## src/rtl/mux4_rr_arbiter_if.sv

```systemverilog
// ---------------------------------------------------------------------------
// mux4_rr_arbiter_if
//   Bundles the four-requester side and the single consumer side of the
//   mux4_rr_arbiter data path.
//
//   req        4      per-requester "word pending" flags
//   d0..d3     WIDTH  requester data words
//   out_ready  1      consumer can take y this cycle
//   sel        2      select of the granted requester
//   gnt        4      one-hot grant, held across the transfer
//   y          WIDTH  captured word
//   out_valid  1      y holds an unconsumed word
//   ack        4      one-hot, word of requester i consumed this cycle
//
//   master : producers/consumer side (drives req, d*, out_ready)
//   slave  : arbiter side (drives sel, gnt, y, out_valid, ack)
// ---------------------------------------------------------------------------
interface mux4_rr_arbiter_if #(
    parameter int WIDTH = 3
);
    logic [3:0]       req;
    logic [WIDTH-1:0] d0;
    logic [WIDTH-1:0] d1;
    logic [WIDTH-1:0] d2;
    logic [WIDTH-1:0] d3;
    logic             out_ready;
    logic [1:0]       sel;
    logic [3:0]       gnt;
    logic [WIDTH-1:0] y;
    logic             out_valid;
    logic [3:0]       ack;

    modport master (
        output req, d0, d1, d2, d3, out_ready,
        input  sel, gnt, y, out_valid, ack
    );

    modport slave (
        input  req, d0, d1, d2, d3, out_ready,
        output sel, gnt, y, out_valid, ack
    );
endinterface

```

## src/rtl/mux4_rr_arbiter.sv

```systemverilog
// ---------------------------------------------------------------------------
// mux4_rr_arbiter
//   Shares one WIDTH-bit output among four requesters. In IDLE a winner is
//   picked (round-robin after the last winner, or fixed priority with
//   requester 0 highest), its word is captured into y and held under a
//   valid/ready handshake in BUSY until the consumer takes it.
//
//   clk    in   single clock, rising edge
//   rst_n  in   asynchronous active-low reset
//   bus    slave modport of mux4_rr_arbiter_if (req, d0..d3, out_ready in;
//          sel, gnt, y, out_valid, ack out)
//
//   state | meaning
//   IDLE  | no word held; arbitrate among pending requesters
//   BUSY  | word held in y, waiting for out_ready; req and d ignored
// ---------------------------------------------------------------------------
module mux4_rr_arbiter #(
    parameter int WIDTH     = 3,
    parameter int PRIO_MODE = 0
) (
    input  logic              clk,
    input  logic              rst_n,
    mux4_rr_arbiter_if.slave  bus
);

    localparam logic [0:0] ST_IDLE = 1'b0;
    localparam logic [0:0] ST_BUSY = 1'b1;

    logic [0:0]       r_state;
    logic [1:0]       r_last;
    logic [1:0]       r_sel;
    logic [3:0]       r_gnt;
    logic [WIDTH-1:0] r_y;
    logic             r_valid;

    logic [1:0]       w_win;
    logic             w_hit;
    logic [1:0]       w_idx;
    logic [WIDTH-1:0] w_dsel;
    logic             w_any;

    assign w_any = |bus.req;

    // Round-robin scans last+1 .. last+4; the 2-bit add wraps mod 4, so the
    // fourth step lands on last itself (re-grant if it is the only one).
    always_comb begin
        w_win = 2'd0;
        w_hit = 1'b0;
        w_idx = 2'd0;
        if (PRIO_MODE == 1) begin
            for (int k = 3; k >= 0; k--) begin
                if (bus.req[k]) begin
                    w_win = 2'(k);
                end
            end
        end else begin
            for (int k = 1; k <= 4; k++) begin
                w_idx = r_last + 2'(k);
                if (!w_hit && bus.req[w_idx]) begin
                    w_win = w_idx;
                    w_hit = 1'b1;
                end
            end
        end
    end

    always_comb begin
        case (w_win)
            2'd0:    w_dsel = bus.d0;
            2'd1:    w_dsel = bus.d1;
            2'd2:    w_dsel = bus.d2;
            default: w_dsel = bus.d3;
        endcase
    end

    always_ff @(posedge clk or negedge rst_n) begin
        if (!rst_n) begin
            r_state <= ST_IDLE;
            r_last  <= 2'd3;
            r_sel   <= 2'd0;
            r_gnt   <= 4'd0;
            r_y     <= '0;
            r_valid <= 1'b0;
        end else begin
            case (r_state)
                ST_IDLE: begin
                    if (w_any) begin
                        r_sel   <= w_win;
                        r_gnt   <= 4'b0001 << w_win;
                        r_y     <= w_dsel;
                        r_valid <= 1'b1;
                        r_last  <= w_win;
                        r_state <= ST_BUSY;
                    end
                end
                default: begin
                    // sel and y deliberately keep their values after the hand-off
                    if (bus.out_ready) begin
                        r_valid <= 1'b0;
                        r_gnt   <= 4'd0;
                        r_state <= ST_IDLE;
                    end
                end
            endcase
        end
    end

    assign bus.sel       = r_sel;
    assign bus.gnt       = r_gnt;
    assign bus.y         = r_y;
    assign bus.out_valid = r_valid;
    assign bus.ack       = r_gnt & {4{r_valid & bus.out_ready}};

endmodule

```

## src/flat_wrapper.sv

```systemverilog
// flat-port wrapper written by rule: the top's interface ports become plain ports
module mux4_rr_arbiter_flat 
#(
    parameter int WIDTH     = 3,
    parameter int PRIO_MODE = 0
)
  (clk, rst_n, bus_req, bus_d0, bus_d1, bus_d2, bus_d3, bus_out_ready, bus_sel, bus_gnt, bus_y, bus_out_valid, bus_ack);
  mux4_rr_arbiter_if #(.WIDTH(WIDTH)) bus_i ();
  input  logic clk;
  input  logic rst_n;
  input wire logic [$bits(bus_i.req)-1:0] bus_req;
  input wire logic [$bits(bus_i.d0)-1:0] bus_d0;
  input wire logic [$bits(bus_i.d1)-1:0] bus_d1;
  input wire logic [$bits(bus_i.d2)-1:0] bus_d2;
  input wire logic [$bits(bus_i.d3)-1:0] bus_d3;
  input wire logic [$bits(bus_i.out_ready)-1:0] bus_out_ready;
  output wire logic [$bits(bus_i.sel)-1:0] bus_sel;
  output wire logic [$bits(bus_i.gnt)-1:0] bus_gnt;
  output wire logic [$bits(bus_i.y)-1:0] bus_y;
  output wire logic [$bits(bus_i.out_valid)-1:0] bus_out_valid;
  output wire logic [$bits(bus_i.ack)-1:0] bus_ack;
  assign bus_i.req = bus_req;
  assign bus_i.d0 = bus_d0;
  assign bus_i.d1 = bus_d1;
  assign bus_i.d2 = bus_d2;
  assign bus_i.d3 = bus_d3;
  assign bus_i.out_ready = bus_out_ready;
  assign bus_sel = bus_i.sel;
  assign bus_gnt = bus_i.gnt;
  assign bus_y = bus_i.y;
  assign bus_out_valid = bus_i.out_valid;
  assign bus_ack = bus_i.ack;
  mux4_rr_arbiter #(.WIDTH(WIDTH), .PRIO_MODE(PRIO_MODE)) u_core (.clk(clk), .rst_n(rst_n), .bus(bus_i));
endmodule
```

## config.mk

```make
export PLATFORM = asap7
export DESIGN_NAME = mux4_rr_arbiter_flat
export DESIGN_NICKNAME = d
export VERILOG_FILES = /design/src/rtl/mux4_rr_arbiter_if.sv /design/src/rtl/mux4_rr_arbiter.sv /design/src/flat_wrapper.sv
export SDC_FILE = /design/constraint.sdc
export NUM_CORES = 1
export LEC_CHECK = 0
export BUFFER_PORTS_ARGS = -buffer_cell BUFx2_ASAP7_75t_R
export CORE_ASPECT_RATIO = 1.4
export CORE_MARGIN = 1
export CORE_UTILIZATION = 45
export CORNER = BC
export DETAILED_ROUTE_END_ITERATION = 6
export PLACE_DENSITY_LB_ADDON = 0.1
export SLEW_MARGIN = 20
export SYNTH_ARGS = -nofsm -noshare
export SYNTH_HDL_FRONTEND = slang
export SYNTH_SLANG_ARGS = --single-unit
```

## constraint.sdc

```tcl
# times in ps, capacitances in fF
create_clock -name clk -period 160 [get_ports clk]
set_input_delay 16 -clock clk [delete_from_list [all_inputs] [get_ports clk]]
set_output_delay 16 -clock clk [all_outputs]
set_load 1 [all_outputs]
```

## After elaboration in Yosys (flattened, before gate mapping)

Cells that the tools add are included.

- Flip-flop bits (word level): 13
- Bits of input ports: 19
- Output and inout port bits: 14

- Add/subtract/negate cells: 3
- $lt $le $gt $ge: 4
- Equality and inequality tests: 3
- Shift operators: 1
- Multiplexer cells: 25
- Bitwise gates (word level): 3
- Reductions and logical operators: 11

Operator list:

| cell | number |
|---|---|
| 1-bit two-way mux | 13 |
| 2-bit by 3-bit less-than comparator with 1-bit output, second input constant | 4 |
| 4-bit two-way mux | 3 |
| 3-bit one-hot mux with 3 select lines | 1 |
| 1-bit binary-select mux with 2-bit select | 4 |
| 2-bit two-way mux | 4 |
| 2-bit adder, second input constant | 2 |
| 4-bit bitwise AND | 1 |
| 2-bit AND reduction | 2 |
| 4-bit OR reduction | 1 |
| 1-bit by 2-bit << shifter with 4-bit output, first input constant | 1 |
| 1-bit logical AND | 3 |
| 1-bit logical NOT | 3 |
| 2-bit by 1-bit adder with 2-bit output, second input constant | 1 |
| 2-bit by 1-bit == test with 1-bit output, second input constant | 1 |
| 2-bit == test, second input constant | 1 |
| 2-bit logical NOT | 1 |
| 2-bit inequality test, second input constant | 1 |
| 2-bit nonzero test | 1 |
| 1-bit bitwise AND | 1 |
| 1-bit NOT | 1 |

## Depth between registers and ports, before layout

Gate-level depths: netlist (run 1).

- Word-level depth: 16
- Mapped depth: 6
- Mapped depth without buffers: 5

## Worst setup path before layout (run 1)

OpenSTA, ideal clock, no wires.

- Path kind: register to register
- From: register u_core.r_last[0]
- To: register u_core.r_y[2], in the netlist u_core.bus.y[2]
- Arrival time: 152.0 ps
- Required time: 145.3 ps
- Slack: -6.7 ps
- Stages on the path, launching flop included: 6
- Path buffers: 0
- Clock period less this slack: 166.7 ps
- Cells stage by stage: DFFASRHQNx1 > NAND3x1 > AND2x2 > AND3x1 > AO21x1 > OA31x2

- Word-level cells in the longest chain between the ends: 15
- Elaborated cells between the ends (all ways): 28

Ends and longest elaborated chain:

| item | line | source |
|---|---|---|
| start, declared | mux4_rr_arbiter.sv:30 | `logic [1:0] r_last;` |
| start signal, assigned | mux4_rr_arbiter.sv:92 | `r_last <= w_win;` |
| 2-bit by 1-bit adder with 2-bit output | mux4_rr_arbiter.sv:58 | `w_idx = r_last + 2'(k);` |
| 1-bit binary-select mux with 2-bit select | mux4_rr_arbiter.sv:59 | `if (!w_hit && bus.req[w_idx]) begin` |
| 1-bit two-way mux (implied by the code) | mux4_rr_arbiter.sv:59 |  |
| 1-bit two-way mux | mux4_rr_arbiter.sv:59 |  |
| 1-bit logical NOT | mux4_rr_arbiter.sv:59 |  |
| 1-bit logical AND | mux4_rr_arbiter.sv:59 |  |
| 1-bit two-way mux | mux4_rr_arbiter.sv:59 |  |
| 1-bit logical NOT | mux4_rr_arbiter.sv:59 |  |
| 1-bit logical AND | mux4_rr_arbiter.sv:59 |  |
| 1-bit two-way mux | mux4_rr_arbiter.sv:59 |  |
| 1-bit logical NOT | mux4_rr_arbiter.sv:59 |  |
| 1-bit logical AND | mux4_rr_arbiter.sv:59 |  |
| 2-bit two-way mux (*) | mux4_rr_arbiter.sv:59 |  |
| 2-bit == test, or another cell as far along | mux4_rr_arbiter.sv:68 | `case (w_win)` |
| 3-bit one-hot mux with 3 select lines (*) | mux4_rr_arbiter.sv:68 |  |
| end signal, assigned | mux4_rr_arbiter.sv:90 | `r_y <= w_dsel;` |
| end, declared | mux4_rr_arbiter.sv:33 | `logic [WIDTH-1:0] r_y;` |

Every way passes the cells marked *; elsewhere a longest branch is shown, timed or not. The select of a mux whose other input is x is not followed.
A chain may end at the register's enable or synchronous reset.

## Worst setup path after layout (run 1)

- From: register u_core.r_last[0]
- To: register u_core.r_y[0], in the netlist u_core.bus.y[0]

The elaborated chain is that of the path after synthesis.

==> flow_summary_export.csv, run 1 <==
group,metric,value,unit
clock_tree,cts_sinks,13,
global_route,use_m2,11.0,%
detailed_routing,drc,0,
setup_path,critPathRequiredTime,177,ps
status,violations,"negative setup slack",
timing,worst_pin_slew,40.7,ps
timing,drv_slew,0,
power_and_ir_drop,power.density,28700,nW/um^2
placed_design,io_buffers,32,
global_route,busiest_layer,"M3",
synthesis,synthCells,85,
global_route,grt_use_total,6.19,%
timing,relSlewSlack,87.3,%
detailed_routing,ant_nets,0,
setup_path,cp_num_buf_inv,0,
global_route,grt_max_degree,11,
clock_tree,cts_tree,"built",
synthesis,synth.largest_area_cell,"DFFASRHQNx1",
die,core_area,25.7,um^2
global_route,first_global_vias,1012,
timing,fmax,5.90,GHz
timing,finalHoldViolations,0,
setup_path,cp.arrival,186,ps
placed_design,place_congestion,0.495,
layout,drive_gt1_share,45.5,%
timing,timing.final.ws_setup,-9.37,ps
detailed_routing,viasPerCell,5.35,
timing,min_period_over_period,106,%
die,die_w,6.37,um
detailed_routing,drt_iter0_markers,27,
detailed_routing,via_count,1011,
layout,nNetsFinal,165,
layout,post-route-util,68.7,%
placed_design,dp_hpwl,209,um
layout,ff_latch_area,4.93,um^2
setup_path,cp_max_fo,6,
setup_path,setup.worst_path.start_class,"flop",
layout,final_common_cell,"BUFx2",
detailed_routing,finalWirelength,242,um
global_route,m4_usage,1.69,%
power_and_ir_drop,leakage,8.61,nW
setup_path,path_class,"flop to flop",
setup_path,critPathCaptureType,"flop",
clock_tree,clk_latency,31,ps
clock_tree,cts.clk_slew.worst_paths,18,ps
timing,holdWs,7.18,ps
layout,multi_input_area,6.24,um^2
timing,finalSetupViolations,5,
detailed_routing,wl_m2,82,um
synthesis,syn_area,12.1,um^2
detailed_routing,m3_length,124,um
die,io-pin-count,33,
global_route,grt_pass1_wl,408,um
layout,antenna_cells,0,
synthesis,ys_warn_count,1,
timing,setup_tns,-28.9,ps
global_route,m3_usage,13.2,%
clock_tree,cts_buffers,3,
detailed_routing,wl_per_cell,1.28,um
synthesis,yosys.area.top_type_share,40.9,%
power_and_ir_drop,ir_drop,11800,uV
synthesis,syn_area_per_cell,0.142,um^2
clock_tree,ctsRootBufferMaster,"BUFx2",
timing,fin_crit,169,ps
setup_path,path_delay_family,"compound AO/OA/AOI/OAI gates",
die,initial_core_util,47.0,%
clock_tree,cts.path.max_buffers,2,
setup_path,max_stage_delay,55,ps
clock_tree,htree_num_levels,1,
detailed_routing,wl_m4,18,um
die,die-area,51.8,um^2
layout,areaGrowthSynthToFinish,46.2,%
synthesis,yosys_register_bits,13,
global_route,grt_overflow,0,
die,die_h,8.12,um
status,status,"finished, violations left",
die,fp-row-count,22,
job,maxCapViolations,0,
timing,fin_skew,2.47,ps
setup_path,crit_path_top_delay_cell,"DFFASRHQNx1",
synthesis,ys_seq_area_share,40.9,%
setup_path,crit_chain,"AO221x2 -> NAND2x2 -> AO221x1 -> AO32x1",
hold_path,hp-class,"primary input to asynchronous set/reset pin",
synthesis,yosysUniqueCellTypes,24,
synthesis,synth_area_leaders,"DFFASRHQNx1 (41%), AO221x1 (7.3%), AND3x1 (6.5%)",
layout,mostFrequentLayoutCells,"BUFx2 (39), INVx1 (17), DFFASRHQNx1 (13), TIEHIx1 (13), BUFx3 (10)",
timing,rsz0062_at_grt,"yes",
detailed_routing,drt_pass1_iterations,4,
layout,fill_cells,151,
## synth_stat cells, drive strengths merged
| master | number |
|---|---|
| INV | 17 |
| DFFASRHQN | 13 |
| AND3 | 9 |
| AO221 | 6 |
| AO32 | 5 |
| AND2 | 4 |
| AO21 | 4 |
| AOI21 | 4 |
| NAND2 | 4 |
| OAI21 | 4 |
| BUF | 2 |
| NAND3 | 2 |
| OA21 | 2 |
| OA31 | 2 |
| OR2 | 2 |
| OR3 | 2 |
| AO31 | 1 |
| OA211 | 1 |
| TIEHI | 1 |
## cell type report
type / count / share of cell area, %
Inverter: 17 / 4.22
Sequential cell: 13 / 28.0
Multi-Input combinational cell: 52 / 35.4
Clock buffer: 4 / 1.65
Tie cell: 13 / 3.23
Tap cell: 44 / 7.28
Timing Repair Buffer: 46 / 20.3
## cell families after synthesis
kind of cell / Yosys count / synth area share [%]
AOI/OAI and AO/OA: 29 / 31.1
and+or+nand+nor: 23 / 19.6
buffers and inverters: 19 / 8.10
DFF: 13 / 40.9
other: 1 / 0.363
## what timing repair did
item,in CTS,in global routing
endpoints found under the setup margin,7,10
pin swaps,2,3
setup buffers,1,0
gates resized for setup,2,0
hold buffers,3,0
hold endpoints to repair,13,0
## path summary, 6_finish.rpt
check | start | cells after the start | endpoint | slack [ps]
max reg2reg | u_core.r_last[0] | 4 | u_core.bus.y[0] | -9
min reg2reg | u_core.bus.sel[1] | 1 | u_core.bus.sel[1] | 39
min in group clk | bus_out_ready | 3 | u_core.bus.out_valid | 9
max | u_core.r_last[0] | 4 | u_core.bus.y[0] | -9
min | rst_n | 3 | u_core.bus.gnt[0] | 7
max in group asynchronous | rst_n | 4 | u_core.bus.gnt[3] | 117
## per-layer routing
| layer | part of all wire (%) | vias to the layer above |
|---|---|---|
| M1 | - | 409 |
| M2 | 34 | 532 |
| M3 | 51 | 54 |
| M4 | 7.4 | 16 |
| M5 | 7.0 | 0 |
| M6 | 0 | 0 |
| M7 | 0 | - |
## flip-flops by register name (all words and copies together), names as in the netlist
signal,count
u_core.bus.y,3
u_core.bus.sel,2
u_core.bus.gnt,4
u_core.bus.out_valid,1
u_core.r_state,1
u_core.r_last,2
## tightest hold or removal path: cells and delay by family
family,cells,cell delay [ps]
buffers and inverters,3,43
## stage by stage
step | instances | area (um^2) | total power [W] | worst slack [ps]
floorplan | 97 | 12.6 | 0.000336 | -3.40
finish | 189 | 17.6 | 0.000506 | -9.37
global placement | 181 | 17.0 | 0.000427 | -7.63
detailed placement | 181 | 17.0 | 0.000430 | -11.1
CTS | 189 | 17.6 | 0.000510 | -8.09
global route | 189 | 17.6 | 0.000525 | -12.5
## power breakdown
part           switching [W]  total [W]  internal [W]
combinational       0.000121   0.000263      0.000143
clock              0.0000391  0.0000723     0.0000332
sequential         0.0000218   0.000171      0.000149
total               0.000181   0.000506      0.000325
No activity file was read; power rests on OpenSTA's default activity.
==> run 2: changes to the inputs <==
--- a/config.mk
+++ b/config.mk
@@ -12,6 +12,7 @@
 export CORNER = BC
 export DETAILED_ROUTE_END_ITERATION = 6
 export PLACE_DENSITY_LB_ADDON = 0.1
+export SETUP_SLACK_MARGIN = 15.0
 export SLEW_MARGIN = 20
 export SYNTH_ARGS = -nofsm -noshare
 export SYNTH_HDL_FRONTEND = slang
==> run 2 against run 1 <==
  * The flow still finishes with violations (negative setup slack)
  * Cell area up 1.2%
  * Hold slack better by 0.28 ps
  * Flip-flop and latch count did not move
  * Critical path depth stayed put
  * Clock skew up 0.12 ps
  * Setup slack better by 0.31 ps
  * Sequential power barely moved
  * First-iteration DRC count is 37% higher
  * Non-clock buffer count rose by 1
  * Critical path type unchanged
  * Critical endpoint unchanged
==> flow_summary_export.csv, run 2 (synthesis gave the netlist of run 1 again) <==
group,metric,value,unit
placed_design,io_buffers,32,
timing,timing.final.ws_setup,-9.06,ps
die,die_h,8.12,um
timing,fmax,5.91,GHz
clock_tree,cts.clk_slew.worst_paths,18,ps
power_and_ir_drop,leakage,8.88,nW
detailed_routing,m3_length,122,um
layout,areaGrowthSynthToFinish,47.9,%
detailed_routing,drt_pass1_iterations,3,
setup_path,cp.arrival,185,ps
job,maxCapViolations,0,
setup_path,setup.worst_path.start_class,"flop",
die,die_w,6.37,um
layout,stdcell_area,17.8,um^2
layout,antenna_cells,0,
detailed_routing,wl_m2,84,um
clock_tree,htree_num_levels,1,
timing,rsz0062_at_grt,"yes",
die,initial_core_util,47.0,%
layout,nNetsFinal,166,
setup_path,critPathLaunch,"u_core.r_last[0]",
global_route,first_global_vias,1016,
timing,fin_crit,169,ps
timing,setup_tns,-27.2,ps
detailed_routing,drc,0,
layout,drive_gt1_share,46.6,%
layout,mostFrequentLayoutCells,"BUFx2 (36), INVx1 (16), BUFx3 (14), DFFASRHQNx1 (13), TIEHIx1 (13)",
timing,finalSetupViolations,5,
timing,worst_pin_slew,40.6,ps
global_route,grt_use_total,6.18,%
timing,finalHoldViolations,0,
clock_tree,cts_tree,"built",
status,status,"finished, violations left",
detailed_routing,finalWirelength,241,um
power_and_ir_drop,power.density,28600,nW/um^2
setup_path,critPathRequiredTime,176,ps
die,io-pin-count,33,
timing,fin_skew,2.59,ps
global_route,grt_max_degree,11,
placed_design,dp_hpwl,209,um
setup_path,path_class,"flop to flop",
die,fp-row-count,22,
layout,fill_cells,150,
power_and_ir_drop,ir_drop,11800,uV
timing,relSlewSlack,87.3,%
timing,drv_slew,0,
layout,ff_latch_area,4.93,um^2
detailed_routing,ant_nets,0,
placed_design,place_area,17.0,um^2
detailed_routing,viasPerCell,5.25,
setup_path,critPathCaptureType,"flop",
clock_tree,ctsRootBufferMaster,"BUFx2",
timing,min_period_over_period,106,%
global_route,grt_overflow,0,
status,violations,"negative setup slack",
placed_design,place_congestion,0.495,
clock_tree,cts.path.max_buffers,2,
global_route,grt_pass1_wl,406,um
clock_tree,cts_buffers,3,
detailed_routing,via_count,997,
setup_path,r2r_start,"u_core.r_last[0]",
hold_path,hp-class,"primary input to asynchronous set/reset pin",
power_and_ir_drop,power,0.000511,W
layout,multi_input_area,6.30,um^2
layout,largest_reg_flops,4,
setup_path,r2r_cells,4,
layout,final_common_cell,"BUFx2",
detailed_routing,wl_per_cell,1.27,um
setup_path,cp_max_fo,6,
clock_tree,clk_latency,31,ps
die,core_area,25.7,um^2
clock_tree,cts_sinks,13,
die,die-area,51.8,um^2
detailed_routing,wl_m4,15,um
detailed_routing,drt_iter0_markers,37,
[run 2: cell types whose count changed in the layout (fill, tap and decap cells not counted)]
cell	before	now
BUFx2	39	36
AND2x4	2	3
AND2x2	2	1
INVx2	0	1
INVx1	17	16
BUFx3	10	14
[run 2: critical path, stage by stage (launching register included)]
cell         delay, ps
DFFASRHQNx1         55
AO221x2             41
NAND2x2             17
AO221x1             23
AO32x1              18
[run 2: metrics by stage]
stage                     hold slack, ps  utilization [%]  instances  setup WS, ps
after detailed placement            20.3             66.1        181         -11.1
final                               7.47             69.5        190         -9.06
after CTS                           6.33             69.0        189         -7.96
after global routing                7.67             69.5        190         -12.5
after global placement              20.3             66.1        181         -7.63
after floorplan                    -9.79                -         97         -3.40
[run 2: metal layers]
layer  share of wire [%]  up-vias  global-route usage (%)
M4                   6.2       16                    1.69
M3                    51       47                    13.2
M6                     0        0                       0
M1                     -      411                       -
M5                   7.5        0                    4.27
M7                     0        -                       0
M2                    35      523                    10.9
[run 2: power breakdown]
group	internal, W	switching [W]
combinational	0.000146	0.000122
clock	0.0000332	0.0000384
sequential	0.000149	0.0000220
[run 2: cell type report]
| cell class | count | area share, % |
|---|---|---|
| multi-input cells | 52 | 35.3 |
| clock buffers | 4 | 1.64 |
| tie cells | 13 | 3.19 |
| well taps | 44 | 7.20 |
| flip-flops and latches | 13 | 27.6 |
| repair buffers | 47 | 20.8 |
| inverters | 17 | 4.25 |
[run 2: repair_timing]
action,CTS,global route
endpoints found under the hold margin,13,0
resized for setup,4,3
hold buffers,3,0
setup buffers,1,1
setup endpoints to repair,15,15
cloned,0,0
pin swaps,7,4
[run 2: worst paths after layout]
kind / endpoint / slack (ps)
worst max-delay path: u_core.bus.y[0] / -9
worst min-delay path: u_core.bus.gnt[0] / 7
worst max register to register: u_core.bus.y[0] / -9
worst min register to register: u_core.bus.sel[1] / 39
max in group asynchronous: u_core.bus.gnt[3] / 117
min in group clk: u_core.bus.out_valid / 9
==> run 3: changes to the inputs <==
==> constraint.sdc (replaced) <==
# times in ps, capacitances in fF
create_clock -name clk -period 140 [get_ports clk]
set_input_delay 14 -clock clk [delete_from_list [all_inputs] [get_ports clk]]
set_output_delay 14 -clock clk [all_outputs]
set_load 1 [all_outputs]
==> run 3 against run 2 <==
  * The run still ends with negative setup slack unresolved
  * Largest cell class unchanged
  * Clock skew fell by 0.37 ps
  * Critical endpoint is now u_core.bus.y[2]
  * Hold slack lost 0.28 ps
  * Routed wire length grew 5.4%
  * Setup slack got worse by 20 ps
  * Flip-flop and latch count unchanged
  * Via count rose by 2.6%
==> flow_summary_export.csv, run 3 (synthesis gave the netlist of run 1 again) <==
group,metric,value,unit
status,status,"finished, violations left",
status,violations,"negative setup slack",
layout,antenna_cells,0,
detailed_routing,viasPerCell,5.27,
die,die-area,51.8,um^2
timing,rsz0062_at_grt,"yes",
setup_path,cp_max_fo,7,
global_route,grt_pass1_wl,422,um
global_route,grt_max_degree,13,
power_and_ir_drop,ir_drop,12000,uV
detailed_routing,drc,0,
setup_path,path_delay_family,"compound AO/OA/AOI/OAI gates",
setup_path,setup.worst_path.start_class,"flop",
detailed_routing,drt_iter0_markers,19,
setup_path,r2r_setup_slack,-29,ps
global_route,first_global_vias,1014,
detailed_routing,finalWirelength,254,um
timing,relSlewSlack,87.7,%
placed_design,dp_hpwl,216,um
clock_tree,cts.path.max_buffers,2,
layout,largest_reg_flops,4,
layout,final_common_cell,"BUFx2",
setup_path,max_stage_delay,54,ps
die,initial_core_util,47.0,%
power_and_ir_drop,power.density,32200,nW/um^2
timing,min_period_over_period,121,%
job,maxCapViolations,0,
hold_path,hp-class,"primary input to flop",
layout,areaGrowthSynthToFinish,51.9,%
power_and_ir_drop,power,0.000591,W
layout,mostFrequentLayoutCells,"BUFx2 (35), BUFx3 (17), INVx1 (16), DFFASRHQNx1 (13), TIEHIx1 (13)",
clock_tree,cts.clk_slew.worst_paths,17,ps
detailed_routing,wl_per_cell,1.31,um
clock_tree,htree_num_levels,1,
die,die_h,8.12,um
timing,drv_slew,0,
layout,nNetsFinal,170,
global_route,grt_overflow,0,
global_route,grt_use_total,6.34,%
die,io-pin-count,33,
timing,finalSetupViolations,11,
clock_tree,ctsRootBufferMaster,"BUFx2",
die,fp-row-count,22,
detailed_routing,via_count,1023,
setup_path,cp.arrival,186,ps
die,core_area,25.7,um^2
timing,finalHoldViolations,0,
setup_path,critPathCaptureType,"flop",
timing,fin_skew,2.22,ps
timing,fmax,5.93,GHz
setup_path,path_class,"flop to flop",
layout,fill_cells,155,
placed_design,io_buffers,32,
placed_design,place_congestion,0.498,
power_and_ir_drop,leakage,9.34,nW
timing,worst_pin_slew,39.5,ps
clock_tree,cts_tree,"built",
clock_tree,cts_sinks,13,
setup_path,cp_num_buf_inv,0,
setup_path,critPathRequiredTime,157,ps
timing,holdWs,7.18,ps
layout,drive_gt1_share,48.0,%
clock_tree,clk_latency,30,ps
setup_path,crit_chain,"AO221x2 -> NAND2x2 -> AND3x1 -> OA31x2",
timing,fin_crit,169,ps
die,die_w,6.37,um
detailed_routing,drt_pass1_iterations,4,
detailed_routing,ant_nets,0,
setup_path,crit_path_top_delay_cell,"DFFASRHQNx1",
clock_tree,cts_buffers,3,
timing,timing.final.ws_setup,-28.7,ps
## run 3: cell count changes in the layout (fill, tap and decap cells not counted)
cell,delta
BUFx6f,+2
BUFx2,-1
BUFx3,+3
## run 3: repair_timing
item | in CTS | in global routing
hold buffers | 4 | 0
setup buffers | 1 | 1
gates resized for setup | 9 | 1
pin swaps | 8 | 5
endpoints found under the hold margin | 13 | 0
endpoints found under the setup margin | 16 | 16
## run 3: final timing paths
| kind | startpoint | to | cells past startpoint |
|---|---|---|---|
| max in group asynchronous | rst_n | u_core.r_last[0] | 5 |
| min reg2reg | u_core.bus.sel[1] | u_core.bus.sel[1] | 1 |
| min in group asynchronous | rst_n | u_core.r_last[1] | 4 |
| min | bus_out_ready | u_core.bus.out_valid | 3 |
| max | u_core.r_last[0] | u_core.bus.y[2] | 4 |
| max reg2reg | u_core.r_last[0] | u_core.bus.y[2] | 4 |
## run 3: where the power goes
| group | leakage [nW] | internal [W] | switching [W] |
|---|---|---|---|
| registers | 1.49 | 0.000170 | 0.0000252 |
| clock network | 0.174 | 0.0000380 | 0.0000445 |
| logic | 7.67 | 0.000172 | 0.000141 |
## run 3: cell type report
| type | instances | area, um^2 | area share (%) |
|---|---|---|---|
| inverters | 17 | 0.758 | 4.14 |
| tie cells | 13 | 0.569 | 3.11 |
| clock buffers | 4 | 0.292 | 1.59 |
| flip-flops and latches | 13 | 4.93 | 26.9 |
| multi-input cells | 52 | 6.30 | 34.4 |
| well taps | 44 | 1.28 | 7.01 |
| repair buffers | 51 | 4.18 | 22.9 |
## run 3: routing by layer
layer,GRT usage [%],vias up,wire [um]
M7,0,-,0
M6,0,0,0
M5,3.79,0,15
M4,2.17,16,19
M3,13.5,55,134
M2,11.5,533,85
M1,-,419,-
## run 3: through the flow
stage	TNS, ps	std cells	utilization (%)	instance area, um^2	setup slack (ps)
6_report	-211	194	71.4	18.3	-28.7
5_1_grt	-264	194	71.4	18.3	-33.3
4_1_cts	-204	193	71.0	18.2	-28.0
3_5_place_dp	-233	184	67.6	17.3	-33.5
3_3_place_gp	-210	184	67.6	17.3	-30.2
2_1_floorplan	-88.5	97	-	12.7	-23.3
## run 3: worst register-to-register path, delay by kind of cell (launching register included)
family	cells	stage delay (ps)
DFF	1	54
AOI/OAI and AO/OA	2	63
and+or+nand+nor	2	38
